### config.mk
export PLATFORM = ihp-sg13g2
export DESIGN_NAME = wb_scoreboard
export DESIGN_NICKNAME = d
export VERILOG_FILES = /design/src/rtl/kcp53k_pkg.sv /design/src/rtl/wb_pending_mask.sv /design/src/rtl/wb_scoreboard.sv
export SDC_FILE = /design/constraint.sdc
export NUM_CORES = 1
export LEC_CHECK = 0
export BUFFER_PORTS_ARGS = -buffer_cell sg13g2_buf_2
export CORE_MARGIN = 20
export CORE_UTILIZATION = 35
export CTS_CLUSTER_SIZE = 8
export DETAILED_ROUTE_END_ITERATION = 8
export PLACE_DENSITY = 0.59
export SYNTH_ARGS = -nofsm -noshare
export SYNTH_HDL_FRONTEND = slang
export SYNTH_HIERARCHICAL = 1
export SYNTH_SLANG_ARGS = --single-unit
### constraint.sdc
create_clock -name clk_i -period 4.3 [get_ports clk_i]
set_input_delay 0.86 -clock clk_i [delete_from_list [all_inputs] [get_ports clk_i]]
set_output_delay 0.86 -clock clk_i [all_outputs]
set_load 0.02 [all_outputs]
### src/rtl/kcp53k_pkg.sv
// kcp53k_pkg: shared register-index types and widths for the KCP53K writeback scoreboard.
// Build option: SCOREBOARD_SAMECYCLE_EN (see wb_scoreboard.sv).
package kcp53k_pkg;

    localparam int REG_W = 5;
    localparam int NREGS = 32;
    localparam int XLEN  = 64;
    localparam int CNT_W = 4;    // enough for MAX_INFLIGHT up to 15

    typedef logic [REG_W-1:0] reg_idx_t;
    typedef logic [NREGS-1:0] reg_mask_t;

    // True when an index names a real architectural destination (x0 is never tracked)
    function automatic logic is_real_reg(input reg_idx_t idx);
        return idx != '0;
    endfunction

endpackage

### src/rtl/wb_pending_mask.sv
// wb_pending_mask: one pending bit per architectural register, x0 forced to zero.
// A set and a clear of the same register in one cycle leaves the bit set (issue wins).
// Three combinational lookups serve the ra/rb/rd hazard checks; the full mask is exported too.
module wb_pending_mask
    import kcp53k_pkg::*;
(
    input  logic                 clk_i,
    input  logic                 reset_ni,
    input  logic                 set_en,
    input  logic [REG_W-1:0]     set_idx,
    input  logic                 clr_en,
    input  logic [REG_W-1:0]     clr_idx,
    input  logic [REG_W-1:0]     idx_a,
    input  logic [REG_W-1:0]     idx_b,
    input  logic [REG_W-1:0]     idx_d,
    output logic                 pend_a,
    output logic                 pend_b,
    output logic                 pend_d,
    output logic [NREGS-1:0]     mask
);

    logic [NREGS-1:0] mask_reg;

    genvar gi;
    generate
        for (gi = 0; gi < NREGS; gi++) begin : g_bit
            if (gi == 0) begin : g_x0
                // x0 is architecturally zero and can never be pending
                assign mask_reg[gi] = 1'b0;
            end else begin : g_reg
                // Per-register pending flag: set on tracked issue, cleared on completion
                always_ff @(posedge clk_i or negedge reset_ni) begin
                    if (!reset_ni) begin
                        mask_reg[gi] <= 1'b0;
                    end else if (set_en && (set_idx == REG_W'(gi))) begin
                        mask_reg[gi] <= 1'b1;
                    end else if (clr_en && (clr_idx == REG_W'(gi))) begin
                        mask_reg[gi] <= 1'b0;
                    end
                end
            end
        end
    endgenerate

    assign pend_a = mask_reg[idx_a];
    assign pend_b = mask_reg[idx_b];
    assign pend_d = mask_reg[idx_d];
    assign mask   = mask_reg;

endmodule

### src/rtl/wb_scoreboard.sv
// wb_scoreboard: tracks in-flight register writes, stalls issue on RAW/WAW hazards or a full
// in-flight window, passes completions to the register file and holds each completed
// rd/data for exactly one cycle for the bypass forwarder.
// Build option: SCOREBOARD_SAMECYCLE_EN -- when defined, a register completing this cycle is
// treated as already free by the hazard and capacity checks (longer path, one less stall cycle).
module wb_scoreboard
    import kcp53k_pkg::*;
#(
    parameter int XLEN         = kcp53k_pkg::XLEN,
    parameter int MAX_INFLIGHT = 4
) (
    input  logic              clk_i,
    input  logic              reset_ni,
    input  logic              iss_valid_i,
    input  logic [4:0]        iss_ra_i,
    input  logic [4:0]        iss_rb_i,
    input  logic [4:0]        iss_rd_i,
    input  logic              iss_we_i,
    output logic              iss_ready_o,
    input  logic              cmp_valid_i,
    input  logic [4:0]        cmp_rd_i,
    input  logic [XLEN-1:0]   cmp_dat_i,
    output logic              rf_we_o,
    output logic [4:0]        rf_rd_o,
    output logic [XLEN-1:0]   rf_dat_o,
    output logic [4:0]        fwd_rd_o,
    output logic [XLEN-1:0]   fwd_dat_o,
    output logic              busy_o,
    output logic              err_o
);

    localparam logic [CNT_W-1:0] MAX_CNT = CNT_W'(MAX_INFLIGHT);

    logic [CNT_W-1:0] count_reg;
    logic [CNT_W-1:0] count_next;
    logic [CNT_W-1:0] count_eff;
    logic [4:0]       fwd_rd_reg;
    logic [XLEN-1:0]  fwd_dat_reg;
    logic             err_reg;

    logic             pend_a;
    logic             pend_b;
    logic             pend_d;
    logic [NREGS-1:0] mask;

    logic             cmp_live;     // completion to a real register
    logic             cmp_hit;      // ...and that register was pending
    logic             iss_track;    // issue would create a tracked write
    logic             haz_a;
    logic             haz_b;
    logic             haz_d;
    logic             ready;
    logic             fire_track;

    wb_pending_mask u_mask (
        .clk_i    (clk_i),
        .reset_ni (reset_ni),
        .set_en   (fire_track),
        .set_idx  (iss_rd_i),
        .clr_en   (cmp_live),
        .clr_idx  (cmp_rd_i),
        .idx_a    (iss_ra_i),
        .idx_b    (iss_rb_i),
        .idx_d    (iss_rd_i),
        .pend_a   (pend_a),
        .pend_b   (pend_b),
        .pend_d   (pend_d),
        .mask     (mask)
    );

    assign cmp_live  = cmp_valid_i && is_real_reg(cmp_rd_i);
    assign cmp_hit   = cmp_live && mask[cmp_rd_i];
    assign iss_track = iss_we_i && is_real_reg(iss_rd_i);

`ifdef SCOREBOARD_SAMECYCLE_EN
    // A register retiring this cycle no longer blocks, and its slot is already free
    assign haz_a     = pend_a && !(cmp_live && (cmp_rd_i == iss_ra_i));
    assign haz_b     = pend_b && !(cmp_live && (cmp_rd_i == iss_rb_i));
    assign haz_d     = pend_d && !(cmp_live && (cmp_rd_i == iss_rd_i));
    assign count_eff = count_reg - {{(CNT_W-1){1'b0}}, cmp_hit};
`else
    // Registered state only: a same-cycle completion frees the register one cycle later
    assign haz_a     = pend_a;
    assign haz_b     = pend_b;
    assign haz_d     = pend_d;
    assign count_eff = count_reg;
`endif

    assign ready      = !(haz_a || haz_b || (iss_we_i && haz_d) ||
                          (iss_track && (count_eff == MAX_CNT)));
    assign fire_track = iss_valid_i && ready && iss_track;

    assign count_next = count_reg + {{(CNT_W-1){1'b0}}, fire_track}
                                  - {{(CNT_W-1){1'b0}}, cmp_hit};

    // In-flight count, one-cycle forward register and sticky error flag
    always_ff @(posedge clk_i or negedge reset_ni) begin
        if (!reset_ni) begin
            count_reg   <= '0;
            fwd_rd_reg  <= '0;
            fwd_dat_reg <= '0;
            err_reg     <= 1'b0;
        end else begin
            count_reg <= count_next;
            if (cmp_live) begin
                fwd_rd_reg  <= cmp_rd_i;
                fwd_dat_reg <= cmp_dat_i;
            end else begin
                fwd_rd_reg  <= '0;
                fwd_dat_reg <= '0;
            end
            if (cmp_live && !mask[cmp_rd_i]) begin
                err_reg <= 1'b1;
            end
        end
    end

    assign iss_ready_o = ready;
    assign rf_we_o     = cmp_live;
    assign rf_rd_o     = cmp_rd_i;
    assign rf_dat_o    = cmp_dat_i;
    assign fwd_rd_o    = fwd_rd_reg;
    assign fwd_dat_o   = fwd_dat_reg;
    assign busy_o      = (count_reg != '0);
    assign err_o       = err_reg;

endmodule
# [Word-level counts from Yosys, hierarchy flattened]
# Cells that the tools add are included.
[op_classes] add_sub_neg=2 n_mux=72 n_reduce_logical=109 n_mul=0 n_shift=0 order_cmp=4 eq_ne=63 n_bitwise=0 div=0
[op_table] cell="$eq 5x5->1 const B" n=32
[op_table] cell="$eq 5x4->1 const B" n=16
[op_table] cell="$logic_and 1x1->1" n=70
[op_table] cell="$mux 1" n=66
[op_table] cell="$mux 64" n=1
[op_table] cell="$reduce_bool 2->1" n=31
[op_table] cell="$eq 5x3->1 const B" n=8
[op_table] cell="$lt 5x6->1 const B" n=4
[op_table] cell="$bmux 1 s5" n=4
[op_table] cell="$eq 5x2->1 const B" n=4
[op_table] cell="$eq 5x1->1 const B" n=2
[op_table] cell="$reduce_bool 5->1" n=2
[op_table] cell="$mux 5" n=1
[op_table] cell="$add 4x1->4" n=1
[op_table] cell="$eq 4x3->1 const B" n=1
[op_table] cell="$reduce_bool 4->1" n=1
[op_table] cell="$sub 4x1->4" n=1
[op_table] cell="$logic_or 1x1->1" n=3
[op_table] cell="$logic_not 1->1" n=2
[word_totals] inputBits=89 register_bits=105 output_inout_bits=142 word_cells=285 romBits=0 ram_bits=0 mem_count=0 latchBits=0

# [Depth between registers and ports, before layout]
[depth] depth_word=10 mapped_depth=12 mapped_depth_nobuf=10

# [Modules after synthesis]
# Netlist, hierarchy kept.
[by_module_without_submodules] module="wb_scoreboard" instances=1 cells_each=283 seq_area_each_um2=3625.2 area_each_um2=5775.2
[by_module_without_submodules] module="wb_pending_mask" instances=1 cells_each=208 seq_area_each_um2=1518.7 area_each_um2=3917.2

# [Worst setup path before layout]
# OpenSTA, ideal clock, no wires.
[synth_timing] path_type="input to output" start="in iss_rb_i[0]" end="out iss_ready_o" arrival_time_ps=1814 n_path_buf=1 slack_ps=1626 required_time_ps=3440 cell_stages=8 cell_sequence="buf_4 -> mux4_1 -> a22oi_1 -> a21o_1 -> nand3_1 -> or2_1 -> a21o_1 -> nor2_1"
[synth_between] elab_chain_cells=6
[synth_lines] element="from (decl)" line_no="wb_scoreboard.sv:16" source="input logic [4:0] iss_rb_i,"
[synth_lines] element="$bmux 1 s5" line_no="wb_pending_mask.sv:46" source="assign pend_b = mask_reg[idx_b];"
[synth_lines] element="$mux 1 (not written as such)" line_no="wb_pending_mask.sv:46"
[synth_lines] element="named net haz_b" line_no="wb_scoreboard.sv:50" source="logic haz_b;"
[synth_lines] element="$logic_or 1x1->1 (3 in series)" line_no="wb_scoreboard.sv:89" source="assign ready = !(haz_a || haz_b || (iss_we_i && haz_d) ||"
[synth_lines] element="$logic_not 1->1" line_no="wb_scoreboard.sv:89"
[synth_lines] element="to (decl)" line_no="wb_scoreboard.sv:19" source="output logic iss_ready_o,"
# The timed path passes the listed nets, and every way through them passes these cells. The select of a mux whose other input is x is not followed.

# [Worst setup path after layout]
[layout_timing] start="in iss_rb_i[1]" end="out iss_ready_o"
# The elaborated chain is that of the path after synthesis.

==> flow_metrics.py <==
metrics = {
    "yosys": {
        "syn-instance-count": 491,
        "syn_nets": 580,
        "synth_comb_area_leader": "simple AND/OR/NAND/NOR gates",
        "synthMuxAreaShare": 0.1395,
        "synth.distinct_cells": 30,
        "synth_compound_area_frac": 0.07505,
        "synth_area_per_cell_sq_um": 19.74,
        "yosys_warnings": 4,
        "syn_area_sq_um": 9693,
        "synth_xor_area_frac": 0.007488,
        "ys_ff_latch": 105,
        "yosysSeqAreaShare": 0.5307,
        "ys.flop_type": "dfrbpq_1",
        "synth-simple-area-share": 0.1552,
    },
    "timing": {
        "slew_headroom": 0.8554,
        "worst_pin_slew_ns": 0.3626,
        "finClkSkew_ns": 0.002294,
        "rsz0062_at_grt": "false",
        "min_period_over_period": 0.7008,
        "drv_fanout": 1,
        "finalSetupTns_ns": 0,
        "period_minus_slack_ns": 3.013,
        "clock.fmax_ghz": 0.3319,
        "hold_viol_final": 0,
        "final-setup-viol-count": 0,
        "maxSlewViolCount": 0,
    },
    "grt": {
        "grt_max_degree": 17,
        "grt_antenna_before_repair": 0,
        "grt_first_pass_wirelength_mm": 36.50,
        "gr-total-overflow": 0,
        "grt_pass1_vias": 4601,
        "globalRouteTotalUtil": 0.07837,
    },
    "routing": {
        "wirelength_mm": 25.07,
        "drtAntennaViolNets": 0,
        "dr_total_vias": 4285,
        "first_pass_iters": 4,
        "drc_errors": 0,
        "wl_per_cell_um": 35.92,
        "vias_per_cell": 6.139,
        "first_iter_violations": 246,
    },
    "power": {
        "vdd_drop_max_mv": 2.728,
        "leakage_nw": 1018,
        "powerDensity_nw_per_um2": 229.4,
    },
    "die": {
        "n_tap_cell": 0,
        "core_sq_um": 26990,
        "initial_utilization": 0.3591,
        "io_pins": 231,
        "fp-row-count": 43,
        "die_h_um": 206.4,
        "die_w_um": 206.4,
        "dieArea_sq_um": 42610,
    },
    "cells_and_area": {
        "fin_nets": 782,
        "drive_gt1_frac": 0.3596,
        "largest_reg_flops": 64,
        "instances_no_fill": 698,
        "area_delta_synth_final_pct": 24.05,
        "regArea_sq_um": 5144,
        "fillers": 1596,
        "diodes": 0,
        "multiInputGateArea_sq_um": 3656,
        "fin_area_sq_um": 12020,
    },
    "worst_setup_path": {
        "crit_family": "buffers and inverters",
        "path_depth": 10,
        "worst_path_largest_cell_delay_ns": 0.22,
        "endpoint_kind": "output pin",
        "r2r_cells": 10,
        "crit_buf_inv": 3,
        "cp.arrival_ns": 2.15,
        "path_cells": "buf_2 > buf_1 > mux2_1 > a221oi_1 > or4_1 > nand3_1 > or2_1 > a21o_1 > nor2_1 > buf_2",
        "cpMostUsedCell": "buf_2",
        "crit_fanout": 6,
        "startpoint_type": "primary input",
        "path_class": "primary input to output pin",
        "crit_slowest_cell": "mux2_1",
        "cp.required_ns": 3.44,
    },
    "clock_network": {
        "cts_resized": 0,
        "cts_made_buffers": 17,
        "cts_num_sinks": 105,
        "hold_buffers": 0,
        "clk_latency_ns": 0.29,
        "cts_tree": "done",
        "h-tree-depth": 4,
        "cts.clk_slew.worst_paths_ns": 0.03,
        "cts_setup_buffers": 0,
        "root_buffer": "buf_8",
        "cts.path.max_buffers": 2,
    },
    "hold_path": {
        "whs_path_depth": 1,
        "hp-class": "flop to flop",
    },
    "placement": {
        "dpl_cell_area_sq_um": 11240,
        "placed_cells": 674,
        "hpwl_mm": 20.36,
        "gp_congestion": 0.6650,
        "io_buffers": 230,
    },
    "status": {
        "failed_checks": "fanout limit",
        "outcome": "finished with violations",
    },
    "job": {
        "cap_violations": 0,
    },
}
==> final timing paths <==
path / from / end / slack (ns)
hold reg to reg: count_eff[3]$_DFF_PN0_ / count_eff[3]$_DFF_PN0_ / 0.28
max in group asynchronous: reset_ni / count_eff[0]$_DFF_PN0_ / 2.53
hold / removal: count_eff[3]$_DFF_PN0_ / count_eff[3]$_DFF_PN0_ / 0.28
setup reg to reg: u_mask/mask[31]$_DFFE_PN0P_ / u_mask/mask[31]$_DFFE_PN0P_ / 2.25
setup / recovery: iss_rb_i[1] / iss_ready_o / 1.29
min in group asynchronous: reset_ni / fwd_dat_o[39]$_DFF_PN0_ / 0.79
==> worst reg2reg max path: stages (launching register included) <==
cell,delay [ns]
dfrbpq_1,0.23
mux4_1,0.24
a22oi_1,0.10
a21o_1,0.12
nand3_1,0.09
or2_1,0.13
a21o_1,0.14
nor4_2,0.23
buf_1,0.23
nand4_1,0.27
o21ai_1,0.14
==> synthesized netlist by cell type (3+ instances only) <==
master	count	area share
a221oi_1	3	0.0045
or4_1	5	0.0075
dfrbpq_1	105	0.53
a22oi_1	3	0.0034
nand2b_1	7	0.0066
nand4_1	4	0.0045
and2_1	72	0.067
buf_8	4	0.0097
o21ai_1	65	0.061
nor3_1	8	0.0075
xnor2_1	5	0.0075
buf_1	79	0.059
inv_1	7	0.0039
nand2_1	13	0.0097
nor2b_1	18	0.017
buf_16	3	0.014
a21oi_1	4	0.0037
mux4_1	25	0.098
nor2_1	7	0.0052
nand3_1	14	0.013
buf_4	3	0.0045
or2_1	4	0.0037
mux2_1	22	0.041
==> metal layers <==
metal | vias up | GRT usage | routed length (um)
Metal2 | 1977 | 0.1824 | 11640
Metal4 | 0 | 0.002110 | 1077
Metal3 | 143 | 0.1342 | 12360
Metal5 | - | 0 | 0
Metal1 | 2165 | - | -
==> layout by cell type (no fill, tap or decap), drive strengths merged, types with 4 or more instances in the layout <==
cell	instances
and2	72
inv	14
nor3	9
xnor2	5
or4	5
nand4	4
nor2	7
o21ai	65
a21oi	4
nand2b	7
or2	4
buf	289
mux2	22
nor2b	18
nand3	14
nand2	13
dfrbpq	105
mux4	25
==> logic make-up after synthesis <==
group / Yosys count
mux: 47
buf+inv: 96
compound gates: 77
flops: 105
xor+xnor: 5
simple gates: 160
other cells: 1
==> layout make-up <==
cell class                 instances  share of cell area
sequential                       105              0.4278
multi-input combinational        289              0.3041
timing repair buffer             272              0.1989
clock buffer                      17             0.06232
tie                                1           0.0006036
inverter                           7            0.003169
clock inverter                     7            0.003169
==> power breakdown <==
part / switching, mW / internal [mW]
sequential: 0.0830 / 1.45
combinational: 0.184 / 0.191
clock: 0.287 / 0.562
==> metrics by stage <==
stage	utilization	hold WS [ns]	setup WS [ns]	power, mW
2_1_floorplan	-	0.2602	1.626	1.756
3_3_place_gp	0.4163	0.2710	1.304	1.917
3_5_place_dp	0.4163	0.2737	1.274	1.919
4_1_cts	0.4454	0.2822	1.272	2.770
5_1_grt	0.4454	0.2948	1.197	2.847
6_report	0.4454	0.2777	1.287	2.758
Note: power is estimated with default switching activity, not from simulation.
